$ cat config.mk
export PLATFORM = asap7
export DESIGN_NAME = rv32i_mem_arbiter
export DESIGN_NICKNAME = d
export VERILOG_FILES = /design/src/rtl/rv32i_mem_arbiter.sv
export SDC_FILE = /design/constraint.sdc
export NUM_CORES = 1
export LEC_CHECK = 0
export BUFFER_PORTS_ARGS = -buffer_cell BUFx2_ASAP7_75t_R
export CAP_MARGIN = 30
export CORE_AREA = 1 1 10.5 10.7
export CORNER = WC
export DETAILED_ROUTE_END_ITERATION = 8
export DIE_AREA = 0 0 11.5 11.7
export GPL_TIMING_DRIVEN = 1
export PLACE_DENSITY = 0.88
export SLEW_MARGIN = 20
export SYNTH_ARGS = -nofsm -noshare
export SYNTH_HDL_FRONTEND = slang
export SYNTH_SLANG_ARGS = --single-unit
$ cat constraint.sdc
# times in ps, capacitances in fF
create_clock -name clk -period 374 [get_ports clk]
set_input_delay 74.8 -clock clk [delete_from_list [all_inputs] [get_ports clk]]
set_output_delay 74.8 -clock clk [all_outputs]
set_load 2 [all_outputs]
$ cat src/rtl/rv32i_mem_arbiter.sv
// Shares one synchronous-read memory between instruction fetch (I) and load/store (D).
// D has priority; a saturating starvation counter hands I the next arbitration once it has been denied too long.
module rv32i_mem_arbiter #(
    parameter int ADDR_W       = 32,
    parameter int STARVE_LIMIT = 4
) (
    input  logic              clk,
    input  logic              reset,
    input  logic              i_valid,
    input  logic [ADDR_W-1:0] i_addr,
    output logic              i_ready,
    output logic              i_rsp_valid,
    output logic [31:0]       i_rsp_rdata,
    input  logic              d_valid,
    input  logic [ADDR_W-1:0] d_addr,
    input  logic              d_we,
    input  logic [3:0]        d_wstrb,
    input  logic [31:0]       d_wdata,
    output logic              d_ready,
    output logic              d_rsp_valid,
    output logic [31:0]       d_rsp_rdata,
    output logic              mem_en,
    output logic [3:0]        mem_wstrb,
    output logic [ADDR_W-1:0] mem_addr,
    output logic [31:0]       mem_wdata,
    input  logic [31:0]       mem_rdata
);

    localparam logic [3:0] LIMIT = 4'(STARVE_LIMIT);

    logic [3:0] starve_cnt_q, starve_cnt_d;
    logic       pend_i_q, pend_i_d;
    logic       pend_d_q, pend_d_d;
    logic       pend_st_q, pend_st_d;
    logic       force_i;
    logic       grant_d;
    logic       grant_i;

    assign force_i = (starve_cnt_q == LIMIT);

    // Grants are held off during reset so nothing reaches memory or gets a response.
    always_comb begin
        grant_d   = ~reset & d_valid & ~(force_i & i_valid);
        grant_i   = ~reset & i_valid & ~grant_d;
        mem_addr  = '0;
        mem_wdata = '0;
        mem_wstrb = '0;
        if (grant_d) begin
            mem_addr  = d_addr;
            mem_wdata = d_wdata;
            mem_wstrb = d_we ? d_wstrb : 4'b0000;
        end else if (grant_i) begin
            mem_addr = i_addr;
        end
    end

    assign d_ready = grant_d;
    assign i_ready = grant_i;
    assign mem_en  = grant_d | grant_i;

    always_comb begin
        starve_cnt_d = starve_cnt_q;
        if (grant_i || !i_valid) begin
            starve_cnt_d = '0;
        end else if (starve_cnt_q != LIMIT) begin
            starve_cnt_d = starve_cnt_q + 4'd1;
        end
        pend_i_d  = grant_i;
        pend_d_d  = grant_d;
        pend_st_d = grant_d & d_we;
    end

    always_ff @(posedge clk or posedge reset) begin
        if (reset) begin
            starve_cnt_q <= '0;
            pend_i_q     <= 1'b0;
            pend_d_q     <= 1'b0;
            pend_st_q    <= 1'b0;
        end else begin
            starve_cnt_q <= starve_cnt_d;
            pend_i_q     <= pend_i_d;
            pend_d_q     <= pend_d_d;
            pend_st_q    <= pend_st_d;
        end
    end

    // Store acknowledges carry zero data, not whatever the memory read back.
    assign i_rsp_valid = pend_i_q;
    assign i_rsp_rdata = pend_i_q ? mem_rdata : 32'h0;
    assign d_rsp_valid = pend_d_q;
    assign d_rsp_rdata = (pend_d_q & ~pend_st_q) ? mem_rdata : 32'h0;

endmodule

==> results of run 1 <==
==> repair_timing <==
| item | in CTS | in global routing |
|---|---|---|
| gates resized for setup | 28 | 6 |
| setup buffers | 1 | 0 |
| hold buffers | 0 | 0 |
| endpoints found under the setup margin | 90 | 102 |
| gates cloned | 0 | 1 |
==> routing by layer <==
metal | global-route usage, % | vias up | share of wire [%]
M1 | - | 1596 | -
M5 | 6.72 | 0 | 11
M3 | 20.6 | 405 | 44
M7 | 0 | - | 0
M4 | 5.32 | 143 | 14
M2 | 20.5 | 2022 | 31
M6 | 0 | 0 | 0
==> final cells by class <==
class	count	area [sq um]
flip-flops and latches	7	2.65
fillers	524	37.2
repair buffers	306	24.1
multi-input cells	216	22.4
tie cells	7	0.306
inverters	8	0.394
clock buffers	4	0.292
well taps	70	2.04
==> metrics by stage <==
step | hold WS (ps) | util [%] | instances
2_1_floorplan | 75.4 | - | 283
3_3_place_gp | 112 | 56.9 | 612
3_5_place_dp | 113 | 56.9 | 612
5_1_grt | 52.5 | 58.4 | 618
6_report | 53.2 | 58.4 | 618
4_1_cts | 52.2 | 58.1 | 617
==> layout by cell type, fill, tap and decap left out <==
master,n
AO21x1_ASAP7_75t_R,1
OA211x2_ASAP7_75t_R,5
TIEHIx1_ASAP7_75t_R,7
BUFx2_ASAP7_75t_R,272
AND3x1_ASAP7_75t_R,126
AND4x2_ASAP7_75t_R,1
INVx2_ASAP7_75t_R,1
NOR2x1_ASAP7_75t_R,1
OAI21x1_ASAP7_75t_R,1
DFFASRHQNx1_ASAP7_75t_R,7
AND3x2_ASAP7_75t_R,4
BUFx3_ASAP7_75t_R,18
AO222x2_ASAP7_75t_R,32
INVx3_ASAP7_75t_R,1
BUFx10_ASAP7_75t_R,1
BUFx6f_ASAP7_75t_R,18
INVx1_ASAP7_75t_R,6
BUFx4f_ASAP7_75t_R,1
NAND2x2_ASAP7_75t_R,1
XOR2x2_ASAP7_75t_R,2
AND2x2_ASAP7_75t_R,35
OR3x1_ASAP7_75t_R,1
OR4x2_ASAP7_75t_R,1
OA31x2_ASAP7_75t_R,1
AND4x1_ASAP7_75t_R,4
==> how the worst max path moves through the flow <==
| stage | start | to |
|---|---|---|
| final | starve_cnt_q[3]$_DFFE_PP0P_ | mem_addr[25] |
| after global routing | starve_cnt_q[3]$_DFFE_PP0P_ | mem_addr[22] |
| after CTS | starve_cnt_q[3]$_DFFE_PP0P_ | mem_addr[25] |
| after detailed placement | starve_cnt_q[3]$_DFFE_PP0P_ | mem_addr[25] |
| after global placement | starve_cnt_q[0]$_DFFE_PP0P_ | mem_addr[19] |
| after floorplan | starve_cnt_q[0]$_DFFE_PP0P_ | mem_addr[0] |
==> kinds of logic (layout without fill, tap and decap cells) <==
group,Yosys count,in the layout,share of synthesized area [%]
AND/OR/NAND/NOR,174,174,53.1
flip-flops,7,7,9.17
buffers and inverters,53,318,13.6
other,1,7,0.151
XOR/XNOR,2,2,1.11
AO/OA/AOI/OAI,40,40,22.8
==> registers in the layout, indices dropped and copies added, names as in the netlist <==
name / count
d_rsp_valid: 1
i_rsp_valid: 1
pend_st_q: 1
starve_cnt_q: 4
==> power by group through the flow <==
stage,Combinational (W),Sequential (W),Clock (W)
final,0.0000920,0.0000125,0.0000146
after global routing,0.0000960,0.0000125,0.0000154
after CTS,0.0000915,0.0000124,0.0000148
after detailed placement,0.0000888,0.0000127,0
after global placement,0.0000875,0.0000127,0
after floorplan,0.0000467,0.0000131,0
==> worst max-delay path: stages, from the launching register on <==
cell and delay [ps]:
DFFASRHQNx1_ASAP7_75t_R 101, NAND2x2_ASAP7_75t_R 21, OR4x2_ASAP7_75t_R 78, BUFx6f_ASAP7_75t_R 46
AO222x2_ASAP7_75t_R 67, BUFx2_ASAP7_75t_R 37
==> implementation parameters, run 1 <==
Parameter                              Value

Status
  Status ... finished with violations
  Violations in the final reports ... negative setup slack

CTS
  Number of clock buffers inserted by TritonCTS ... 3
  TritonCTS clock tree ... done
  H-tree levels ... 1
  TritonCTS Sinks ... 7
  Clock Latency Late Sink ... 55 ps
  Max Buffers Root-to-Sink ... 2
  Clock-pin slew on the worst setup and hold paths ... 24 ps
  Root Buffer Master ... BUFx2_ASAP7_75t_R

Setup path
  Worst Path Arrival ... about 410 ps
  RR Startpoint ... starve_cnt_q[0]$_DFFE_PP0P_
  Length in cells of the worst reg-to-reg path ... 5
  Register-to-register setup slack ... approximately 19 ps
  Reg2Reg Capture Point ... starve_cnt_q[3]$_DFFE_PP0P_
  Crit path max fanout ... 25
  Crit Path Class ... reg -> out
  Critical Path End Type ... output pin
  Data required time of the critical path ... 299 ps
  Kind of start point of the critical path ... flip-flop

STA
  Slack of the critical path ... -111 ps
  Layout Skew ... approximately 4.0 ps
  Minimum clock period after layout ... 485 ps
  Setup repair after global routing missed its margin ... true
  Headroom to the max-slew limit ... 70.6%
  Total negative setup slack ... -6843 ps
  Fmax ... roughly 2100 MHz
  Total count of hold-check failures in the final report ... 0
  Setup violations, final ... 70
  Ratio of final minimum period to clock period ... 130%
  Number of max-slew violations in the final report ... 0
  Actual transition at the worst max-transition pin ... ~94 ps

Drt
  TritonRoute pass-1 iters ... 4
  M2 routed wirelength after detailed routing ... 400 um
  Vias/cell ... between 6 and 7
  Post-DR wirelength/cell ... around 2.1 um
  Remaining routing DRC violations ... 0
  Wire length on M4 ... 175 um
  M3 WL post-DR ... 567 um
  Final wirelength ... ~1.3 mm
  Number of DRC markers after the initial detailed-route iteration ... 123
  Vias ... 4166
  Remaining antenna violation count ... 0

Hold path
  Worst Hold Launch ... d_we
  Number of cells on the worst hold path ... 2
  Min-delay worst type ... in -> reg
  Hold worst-path end ... pend_st_q$_DFF_PP0_

Floorplanning
  Boundary pin count ... 274
  Die Outline Area ... between 100 and 150 sq um
  Floorplan row count ... 35
  Die height ... 11.7 um
  Chip width ... roughly 12 um
  Initial standard-cell utilization of the core ... 32.4%
  Floorplan core area ... 89.3 sq um

Placement
  Placed cell area ... ~51 sq um
  Minimum setup slack after placement ... -44.2 ps
  Final Wtd Congestion ... around 0.57
  Count of port buffers added during placement ... approximately 270
  Half-perimeter wire length after placement ... between 1 and 1.5 mm

Run
  Max cap viols ... 0

Logic synthesis
  Fraction of synthesized cell area taken by the top area cell type ... about two fifths
  Main synth FF type ... DFFASRHQNx1_ASAP7_75t_R
  Post-synthesis instance total ... 277
  Syn_area_per_cell ... 0.104 sq um
  Number of library cell types mapped by synthesis ... 19
  Synth async-reset ratio ... between 90% and 100%
  FF+latch count, synth ... 7
  Leading cell type by number of instances after synthesis ... AND3x1_ASAP7_75t_R
  Netlist area before placement ... 28.9 sq um
  Proportion of synthesized chip area in sequential cells ... 9.17%
  Count of synthesis-stage warnings from yosys ... 1
  Library cell with the largest summed area after synthesis ... AND3x1_ASAP7_75t_R
  Synth top cells by count ... AND3x1_ASAP7_75t_R (130), BUFx2_ASAP7_75t_R (40), AND2x2_ASAP7_75t_R (35), AO222x2_ASAP7_75t_R (32), INVx1_ASAP7_75t_R (8)
  Synth top area cells ... AND3x1_ASAP7_75t_R (39%), AO222x2_ASAP7_75t_R (19%), AND2x2_ASAP7_75t_R (11%)

GRT
  Global-route wire length before repair ... roughly 1.9 mm
  Overflow after GRT ... 0
  Maximum number of pins on one net before global-route repair ... 34
  Overall track demand over capacity in global routing ... 10.8%
  Via count of the first global-routing pass ... 4094

Power and ir drop
  Portion of total power attributed to sequential cells ... between 10% and 20%
  Worst voltage drop across the vdd grid ... approximately 0.0010 V
  Internal Power ... ~0.000071 W
  Switching pwr ... roughly 0.000047 W
  Power per unit of standard cell area ... between 2000 and 2500 mW/mm^2
  Leak Pwr ... ~800 nW
  Sw frac ... around 39%
  Proportion of power drawn by the clock network ... roughly 12%
  Post-layout total power ... between 0.0001 and 0.00015 W
  Relative contribution of combinational cells to total power ... 77.3%

Cells and area
  Share of final-layout standard cells stronger than drive strength 1 ... 71.9%
  NumNets Final ... slightly below 700
  Antenna diode count ... 0
  Relative area change from synthesis to final layout ... 80.1%
  Fin area ... between 50 and 60 sq um
No activity file was read; power rests on OpenSTA's default activity.
==> run 2: changes to the inputs <==
==> constraint.sdc (replaced) <==
# times in ps, capacitances in fF
create_clock -name clk -period 374 [get_ports clk]
set_input_delay 93.5 -clock clk [delete_from_list [all_inputs] [get_ports clk]]
set_output_delay 93.5 -clock clk [all_outputs]
set_load 2 [all_outputs]
==> run 2 against run 1 <==
The run still ends with negative setup slack unresolved. Largest power group unchanged. Via count rose by 6.9%. Critical path depth did not move. First-iteration DRC count rose by 9.8%. Hold slack improved by 17 ps. Clock power rose by 3%. Register-to-register slack barely moved. Final area rose by 17%. Sequential cell count did not move. Final cell count rose by 3.2%. Total power rose by 16%. Count of clock-buffer cells in the layout did not move. Fmax fell by 4.2%.
==> implementation parameters, run 2 (synthesized netlist as in run 1, its figures left out) <==
Parameter                              Value

STA
  Slack of the critical path ... -132 ps (was -111 ps)
  Actual transition at the worst max-transition pin ... 134 ps (was 93.9 ps)
  Total count of hold-check failures in the final report ... 0 (unchanged)
  Layout Skew ... 5.12 ps (was 4.01 ps)
  Setup violations, final ... 130 (was 70)
  Final Hold Slack ... 70.0 ps (was 53.2 ps)
  Minimum clock period after layout ... 506 ps (was 485 ps)
  Headroom to the max-slew limit ... 58.0% (was 70.6%)
  Number of max-slew violations in the final report ... 0 (unchanged)
  Ratio of final minimum period to clock period ... 135% (was 130%)
  Fmax ... 1980 MHz (was 2060 MHz)
  Setup repair after global routing missed its margin ... true (unchanged)

Floorplanning
  Boundary pin count ... 274 (unchanged)
  Die height ... 11.7 um (unchanged)
  Initial standard-cell utilization of the core ... 32.4% (unchanged)
  Floorplan row count ... 35 (unchanged)
  Die Outline Area ... 135 sq um (unchanged)
  Floorplan core area ... 89.3 sq um (unchanged)
  Chip width ... 11.5 um (unchanged)

Setup path
  Data required time of the critical path ... 281 ps (was 299 ps)
  Sum of buffers and inverters on the critical path ... 2 (unchanged)
  Number of cells on the critical path ... 5 (unchanged)
  Worst Path Arrival ... 413 ps (was 410 ps)
  Crit Path Class ... reg -> out (unchanged)
  Crit path max fanout ... 18 (was 25)
  Delay-heaviest family, CP ... simple AND/OR/NAND/NOR gates (was flip-flops)
  Cell-by-cell trace of the critical path ... NAND2x2 > OR4x2 > BUFx6f > AO222x2 > BUFx6f (was NAND2x2 > OR4x2 > BUFx6f > AO222x2 > BUFx2)
  Critical Path End Type ... output pin (unchanged)
  Length in cells of the worst reg-to-reg path ... 5 (unchanged)
  Most frequent cell on the critical path ... BUFx6f_ASAP7_75t_R
  Cell with the largest stage delay on the worst path ... DFFASRHQNx1_ASAP7_75t_R (unchanged)
  Register-to-register setup slack ... 19 ps (about the same)
  Kind of start point of the critical path ... flip-flop (unchanged)
  Largest incremental delay on the critical path ... 103 ps (was 101 ps)

Power and ir drop
  Power per unit of standard cell area ... 2270 mW/mm^2 (was 2280 mW/mm^2)
  Leak Pwr ... 1170 nW (was 809 nW)
  Worst voltage drop across the vdd grid ... 0.000786 V (was 0.00105 V)

Drt
  Number of DRC markers after the initial detailed-route iteration ... 135 (was 123)
  Vias ... 4453 (was 4166)
  Post-DR wirelength/cell ... 2.35 um (was 2.07 um)
  TritonRoute pass-1 iters ... 4 (unchanged)
  Vias/cell ... 6.98 (was 6.74)
  Remaining routing DRC violations ... 0 (unchanged)
  Remaining antenna violation count ... 0 (unchanged)
  Final wirelength ... 1.50 mm (was 1.28 mm)

CTS
  H-tree levels ... 1 (unchanged)
  Clock-pin slew on the worst setup and hold paths ... 26 ps (was 24 ps)
  Number of clock buffers inserted by TritonCTS ... 3 (unchanged)
  TritonCTS clock tree ... done (unchanged)
  Clock Latency Late Sink ... 56 ps (was 55 ps)
  TritonCTS Sinks ... 7 (unchanged)
  Max Buffers Root-to-Sink ... 2 (unchanged)
  Root Buffer Master ... BUFx2_ASAP7_75t_R (unchanged)

Placement
  Final Wtd Congestion ... 0.586 (was 0.565)
  Placed cell area ... 51.4 sq um (was 50.8 sq um)
  Count of port buffers added during placement ... 273 (unchanged)
  Instance count after placement with tap cells included ... 619 (was 612)
  Half-perimeter wire length after placement ... 1.06 mm (was 1.08 mm)

GRT
  Maximum number of pins on one net before global-route repair ... 33 (was 34)
  Overall track demand over capacity in global routing ... 11.4% (was 10.8%)
  Global-route wire length before repair ... 2.04 mm (was 1.93 mm)
  Overflow after GRT ... 0 (unchanged)
  Via count of the first global-routing pass ... 4212 (was 4094)

Cells and area
  Fin area ... 60.9 sq um (was 52.1 sq um)
  Flip-flop count of the largest register, all copies and words added ... 4 (unchanged)
  Area occupied by multi-input gates ... 24.2 sq um (was 22.4 sq um)
  Seq. cell area ... 2.65 sq um (unchanged)
  Relative area change from synthesis to final layout ... 110% (was 80.1%)
  Antenna diode count ... 0 (unchanged)
  Fill cell total of the finished layout ... 420 (was 524)
  Non-filler instance count after layout ... 638 (was 618)
  Most flops, register ... starve_cnt_q (unchanged)
  Commonest cells after routing, fill and taps aside ... BUFx2_ASAP7_75t_R (187), AND3x1_ASAP7_75t_R (126), BUFx6f_ASAP7_75t_R (78) (was BUFx2_ASAP7_75t_R (272), AND3x1_ASAP7_75t_R (126), AND2x2_ASAP7_75t_R (35))
  Most frequent standard cell in the layout excluding fill and tap cells ... BUFx2_ASAP7_75t_R (unchanged)
  Share of final-layout standard cells stronger than drive strength 1 ... 73.1% (was 71.9%)
  NumNets Final ... 706 (was 686)

Status
  Violations in the final reports ... negative setup slack (unchanged)
  Status ... finished with violations (unchanged)

Run
  Max cap viols ... 0 (unchanged)

Hold path
  Min-delay worst type ... in -> reg (unchanged)
  Number of cells on the worst hold path ... 2 (unchanged)
==> run 2: changes by cell type in the layout (fill, tap and decap cells not counted), sizes merged <==
cell	delta
BUF	+20
==> run 2: cell type report <==
class | count | area share [%]
flip-flops and latches | 7 | 4.36
inverters | 8 | 0.694
well taps | 70 | 3.35
tie cells | 7 | 0.503
repair buffers | 326 | 50.8
clock buffers | 4 | 0.479
multi-input cells | 216 | 39.8
==> run 2: per-layer routing <==
| metal | vias to the layer above | wire length (um) | GRT usage [%] | share of wire [%] |
|---|---|---|---|---|
| M2 | 2206 | 451 | 22.4 | 30 |
| M7 | - | 0 | 0 | 0 |
| M1 | 1636 | - | - | - |
| M6 | 0 | 0 | 0 | 0 |
| M3 | 465 | 702 | 21.5 | 47 |
| M5 | 0 | 141 | 6.69 | 9.4 |
| M4 | 146 | 205 | 5.82 | 14 |
==> run 2: repair_timing <==
| item | 4_1_cts | 5_1_grt |
|---|---|---|
| setup endpoints to repair | 135 | 135 |
| cloned | 5 | 6 |
| resized for setup | 114 | 126 |
| endpoints found under the hold margin | 0 | 0 |
| setup buffers | 5 | 1 |
| hold buffers | 0 | 0 |
| pin swaps | 0 | 11 |
==> run 2: power by group <==
| group | internal, W | switching [W] |
|---|---|---|
| Sequential | 0.0000119 | 0.000000531 |
| Clock | 0.00000837 | 0.00000668 |
| Combinational | 0.0000644 | 0.0000455 |
==> run 2: worst paths after layout <==
kind | end | start
max | mem_addr[20] | starve_cnt_q[3]$_DFFE_PP0P_
min | pend_st_q$_DFF_PP0_ | d_we
max reg2reg | starve_cnt_q[3]$_DFFE_PP0P_ | starve_cnt_q[0]$_DFFE_PP0P_
min reg2reg | starve_cnt_q[3]$_DFFE_PP0P_ | starve_cnt_q[1]$_DFFE_PP0P_
max in group asynchronous | starve_cnt_q[3]$_DFFE_PP0P_ | reset
min in group asynchronous | i_rsp_valid$_DFF_PP0_ | reset
==> run 2: stage by stage <==
| stage | setup WS (ps) | TNS (ps) | power, W | utilization [%] |
|---|---|---|---|---|
| floorplan | -55.8 | -3089 | 0.0000601 | - |
| global placement | -78.5 | -4991 | 0.000101 | 57.5 |
| detailed placement | -81.2 | -5160 | 0.000102 | 57.5 |
| CTS | -127 | -8933 | 0.000129 | 62.4 |
| global route | -143 | -10561 | 0.000143 | 68.2 |
| finish | -132 | -9239 | 0.000139 | 68.2 |
==> run 2: worst register-to-register path, stage by stage, from the launching register on <==
cell and delay [ps]:
DFFASRHQNx1_ASAP7_75t_R 108, BUFx3_ASAP7_75t_R 42, BUFx2_ASAP7_75t_R 36, OR3x1_ASAP7_75t_R 54, XOR2x2_ASAP7_75t_R 52, OA211x2_ASAP7_75t_R 37
==> run 3: changes to the inputs <==
CTS_BUF_LIST = BUFx16f_ASAP7_75t_R   (was not set)
==> run 3 against run 2 <==
The run still ends with negative setup slack unresolved. Utilization decreased by 5.3 points. Hold slack improved by 10 ps. Clock power increased to 3.6 times the previous value. Register-to-register slack improved by 18 ps. Worst setup slack improved by 15 ps. Via count decreased by 4.1%. Final cell count decreased by 1.6%. Fmax increased by 3.0%. Final area decreased by 7.8%. Count of clock-buffer cells in the layout decreased by 1. Critical path depth unchanged. Largest power group unchanged.
==> implementation parameters, run 3 (synthesized netlist as in run 1, its figures left out) <==
Parameter                              Value

Status
  Status ... finished with violations (unchanged)
  Violations in the final reports ... negative setup slack (unchanged)

Floorplanning
  Chip width ... 11.5 um (unchanged)
  Boundary pin count ... 274 (unchanged)
  Die Outline Area ... 135 sq um (unchanged)
  Initial standard-cell utilization of the core ... 32.4% (unchanged)
  Floorplan row count ... 35 (unchanged)
  Floorplan core area ... 89.3 sq um (unchanged)
  Die height ... 11.7 um (unchanged)

Setup path
  Delay-heaviest family, CP ... simple AND/OR/NAND/NOR gates (unchanged)
  Critical path startpoint ... starve_cnt_q[3]$_DFFE_PP0P_ (unchanged)
  Largest incremental delay on the critical path ... 98 ps (was 103 ps)
  Cell-by-cell trace of the critical path ... NAND2x2 > OR4x2 > BUFx6f > AO222x2 > BUFx6f (unchanged)
  Crit path max fanout ... 18 (unchanged)
  Crit Path Class ... reg -> out (unchanged)
  Critical Path End Type ... output pin (unchanged)
  Kind of start point of the critical path ... flip-flop (unchanged)
  Number of cells on the critical path ... 5 (unchanged)
  Length in cells of the worst reg-to-reg path ... 5 (unchanged)
  Worst Path Arrival ... 398 ps (was 413 ps)
  Most frequent cell on the critical path ... BUFx6f_ASAP7_75t_R (unchanged)
  Data required time of the critical path ... 281 ps (about the same)
  Cell with the largest stage delay on the worst path ... DFFASRHQNx1_ASAP7_75t_R (unchanged)
  RR Startpoint ... starve_cnt_q[2]$_DFFE_PP0P_ (was starve_cnt_q[0]$_DFFE_PP0P_)
  Sum of buffers and inverters on the critical path ... 2 (unchanged)

Cells and area
  NumNets Final ... 696 (was 706)
  Flip-flop count of the largest register, all copies and words added ... 4 (unchanged)
  Share of final-layout standard cells stronger than drive strength 1 ... 72.0% (was 73.1%)
  Most flops, register ... starve_cnt_q (unchanged)
  Most frequent standard cell in the layout excluding fill and tap cells ... BUFx2_ASAP7_75t_R (unchanged)
  Antenna diode count ... 0 (unchanged)
  Commonest cells after routing, fill and taps aside ... BUFx2_ASAP7_75t_R (212), AND3x1_ASAP7_75t_R (126), BUFx3_ASAP7_75t_R (61) (was BUFx2_ASAP7_75t_R (187), AND3x1_ASAP7_75t_R (126), BUFx6f_ASAP7_75t_R (78))
  Relative area change from synthesis to final layout ... 94.1% (was 110%)
  Final core utilization ... 62.9% (was 68.2%)

Hold path
  Number of cells on the worst hold path ... 2 (unchanged)
  Min-delay worst type ... in -> reg (unchanged)
  Worst Hold Launch ... d_we (unchanged)

STA
  Setup violations, final ... 70 (was 130)
  Slack of the critical path ... -117 ps (was -132 ps)
  Actual transition at the worst max-transition pin ... 136 ps (was 134 ps)
  Setup repair after global routing missed its margin ... true (unchanged)
  Minimum clock period after layout ... 491 ps (was 506 ps)
  Number of max-slew violations in the final report ... 0 (unchanged)
  Total count of hold-check failures in the final report ... 0 (unchanged)
  Fmax ... 2040 MHz (was 1980 MHz)
  Layout Skew ... 1.19 ps (was 5.12 ps)
  Headroom to the max-slew limit ... 57.6% (was 58.0%)
  Ratio of final minimum period to clock period ... 131% (was 135%)

CTS
  Number of clock buffers inserted by TritonCTS ... 3 (unchanged)
  H-tree levels ... 1 (unchanged)
  Clock Latency Late Sink ... 48 ps (was 56 ps)
  Cts-stage hold buffer count ... 0 (unchanged)
  Max Buffers Root-to-Sink ... 2 (unchanged)
  Clock-pin slew on the worst setup and hold paths ... 11 ps (was 26 ps)
  TritonCTS Sinks ... 7 (unchanged)
  TritonCTS clock tree ... done (unchanged)
  Root Buffer Master ... BUFx16f_ASAP7_75t_R (was BUFx2_ASAP7_75t_R)

Drt
  Vias ... 4271 (was 4453)
  Remaining routing DRC violations ... 0 (unchanged)
  Vias/cell ... 6.80 (was 6.98)
  Post-DR wirelength/cell ... 2.09 um (was 2.35 um)
  Remaining antenna violation count ... 0 (unchanged)
  Final wirelength ... 1.31 mm (was 1.50 mm)
  Number of DRC markers after the initial detailed-route iteration ... 133 (was 135)
  TritonRoute pass-1 iters ... 4 (unchanged)

GRT
  Maximum number of pins on one net before global-route repair ... 34 (was 33)
  Overall track demand over capacity in global routing ... 10.8% (was 11.4%)
  Global-route wire length before repair ... 1.94 mm (was 2.04 mm)
  Via count of the first global-routing pass ... 4092 (was 4212)
  Overflow after GRT ... 0 (unchanged)

Power and ir drop
  Post-layout total power ... 0.000167 W (was 0.000139 W)
  Leak Pwr ... 960 nW (was 1170 nW)
  Worst voltage drop across the vdd grid ... 0.00172 V (was 0.000786 V)
  Power per unit of standard cell area ... 2970 mW/mm^2 (was 2270 mW/mm^2)

Placement
  Final Wtd Congestion ... 0.586 (unchanged)
  Half-perimeter wire length after placement ... 1.06 mm (unchanged)
  Count of port buffers added during placement ... 273 (unchanged)

Run
  Max cap viols ... 0 (unchanged)
-- run 3: cell count changes in the layout (fill, tap and decap cells not counted), sizes merged --
| cell | change |
|---|---|
| BUF | -11 |
| INV | +1 |
-- run 3: layout make-up --
type                       count  area, sq um
multi-input combinational    216         22.4
clock buffer                   3        0.962
tap                           70         2.04
timing repair buffer         316         27.3
tie                            7        0.306
inverter                       8        0.408
fill                         457         33.1
sequential                     7         2.65
clock inverter                 1       0.0437
-- run 3: final timing paths --
| check | end | slack (ps) |
|---|---|---|
| max | mem_addr[20] | -117 |
| min | pend_st_q$_DFF_PP0_ | 80 |
| max reg2reg | starve_cnt_q[3]$_DFFE_PP0P_ | 37 |
| min reg2reg | starve_cnt_q[1]$_DFFE_PP0P_ | 191 |
| max in group asynchronous | starve_cnt_q[3]$_DFFE_PP0P_ | 254 |
| min in group asynchronous | i_rsp_valid$_DFF_PP0_ | 92 |
-- run 3: report_power, final --
part / switching, W / total [W] / leakage (nW) / internal [W]
Clock: 0.0000101 / 0.0000537 / 21.6 / 0.0000435
Sequential: 0.000000481 / 0.0000125 / 13.9 / 0.0000120
Combinational: 0.0000417 / 0.000101 / 925 / 0.0000580
-- run 3: through the flow --
step / cells / setup slack (ps) / hold WS [ps] / instance area (sq um) / TNS [ps]
final: 628 / -117 / 80.1 / 56.2 / -7561
after global routing: 628 / -129 / 81.4 / 56.2 / -8450
after CTS: 624 / -114 / 79.2 / 54.6 / -7572
after detailed placement: 619 / -81.2 / 131 / 51.4 / -5160
after floorplan: 283 / -55.8 / 94.1 / 29.3 / -3089
after global placement: 619 / -78.5 / 130 / 51.4 / -4991
-- run 3: repair_timing --
item                       in CTS  in global routing
pin swaps                       0                  9
setup endpoints to repair     135                121
setup buffers                   1                  0
gates cloned                    0                  4
resized for setup              62                 62
-- run 3: routing by layer --
metal | routed length [um] | track usage, % | up-vias
M1 | - | - | 1616
M2 | 412 | 21.8 | 2067
M3 | 571 | 19.4 | 441
M4 | 185 | 5.50 | 147
M5 | 141 | 6.78 | 0
M6 | 0 | 0 | 0
M7 | 0 | 0 | -
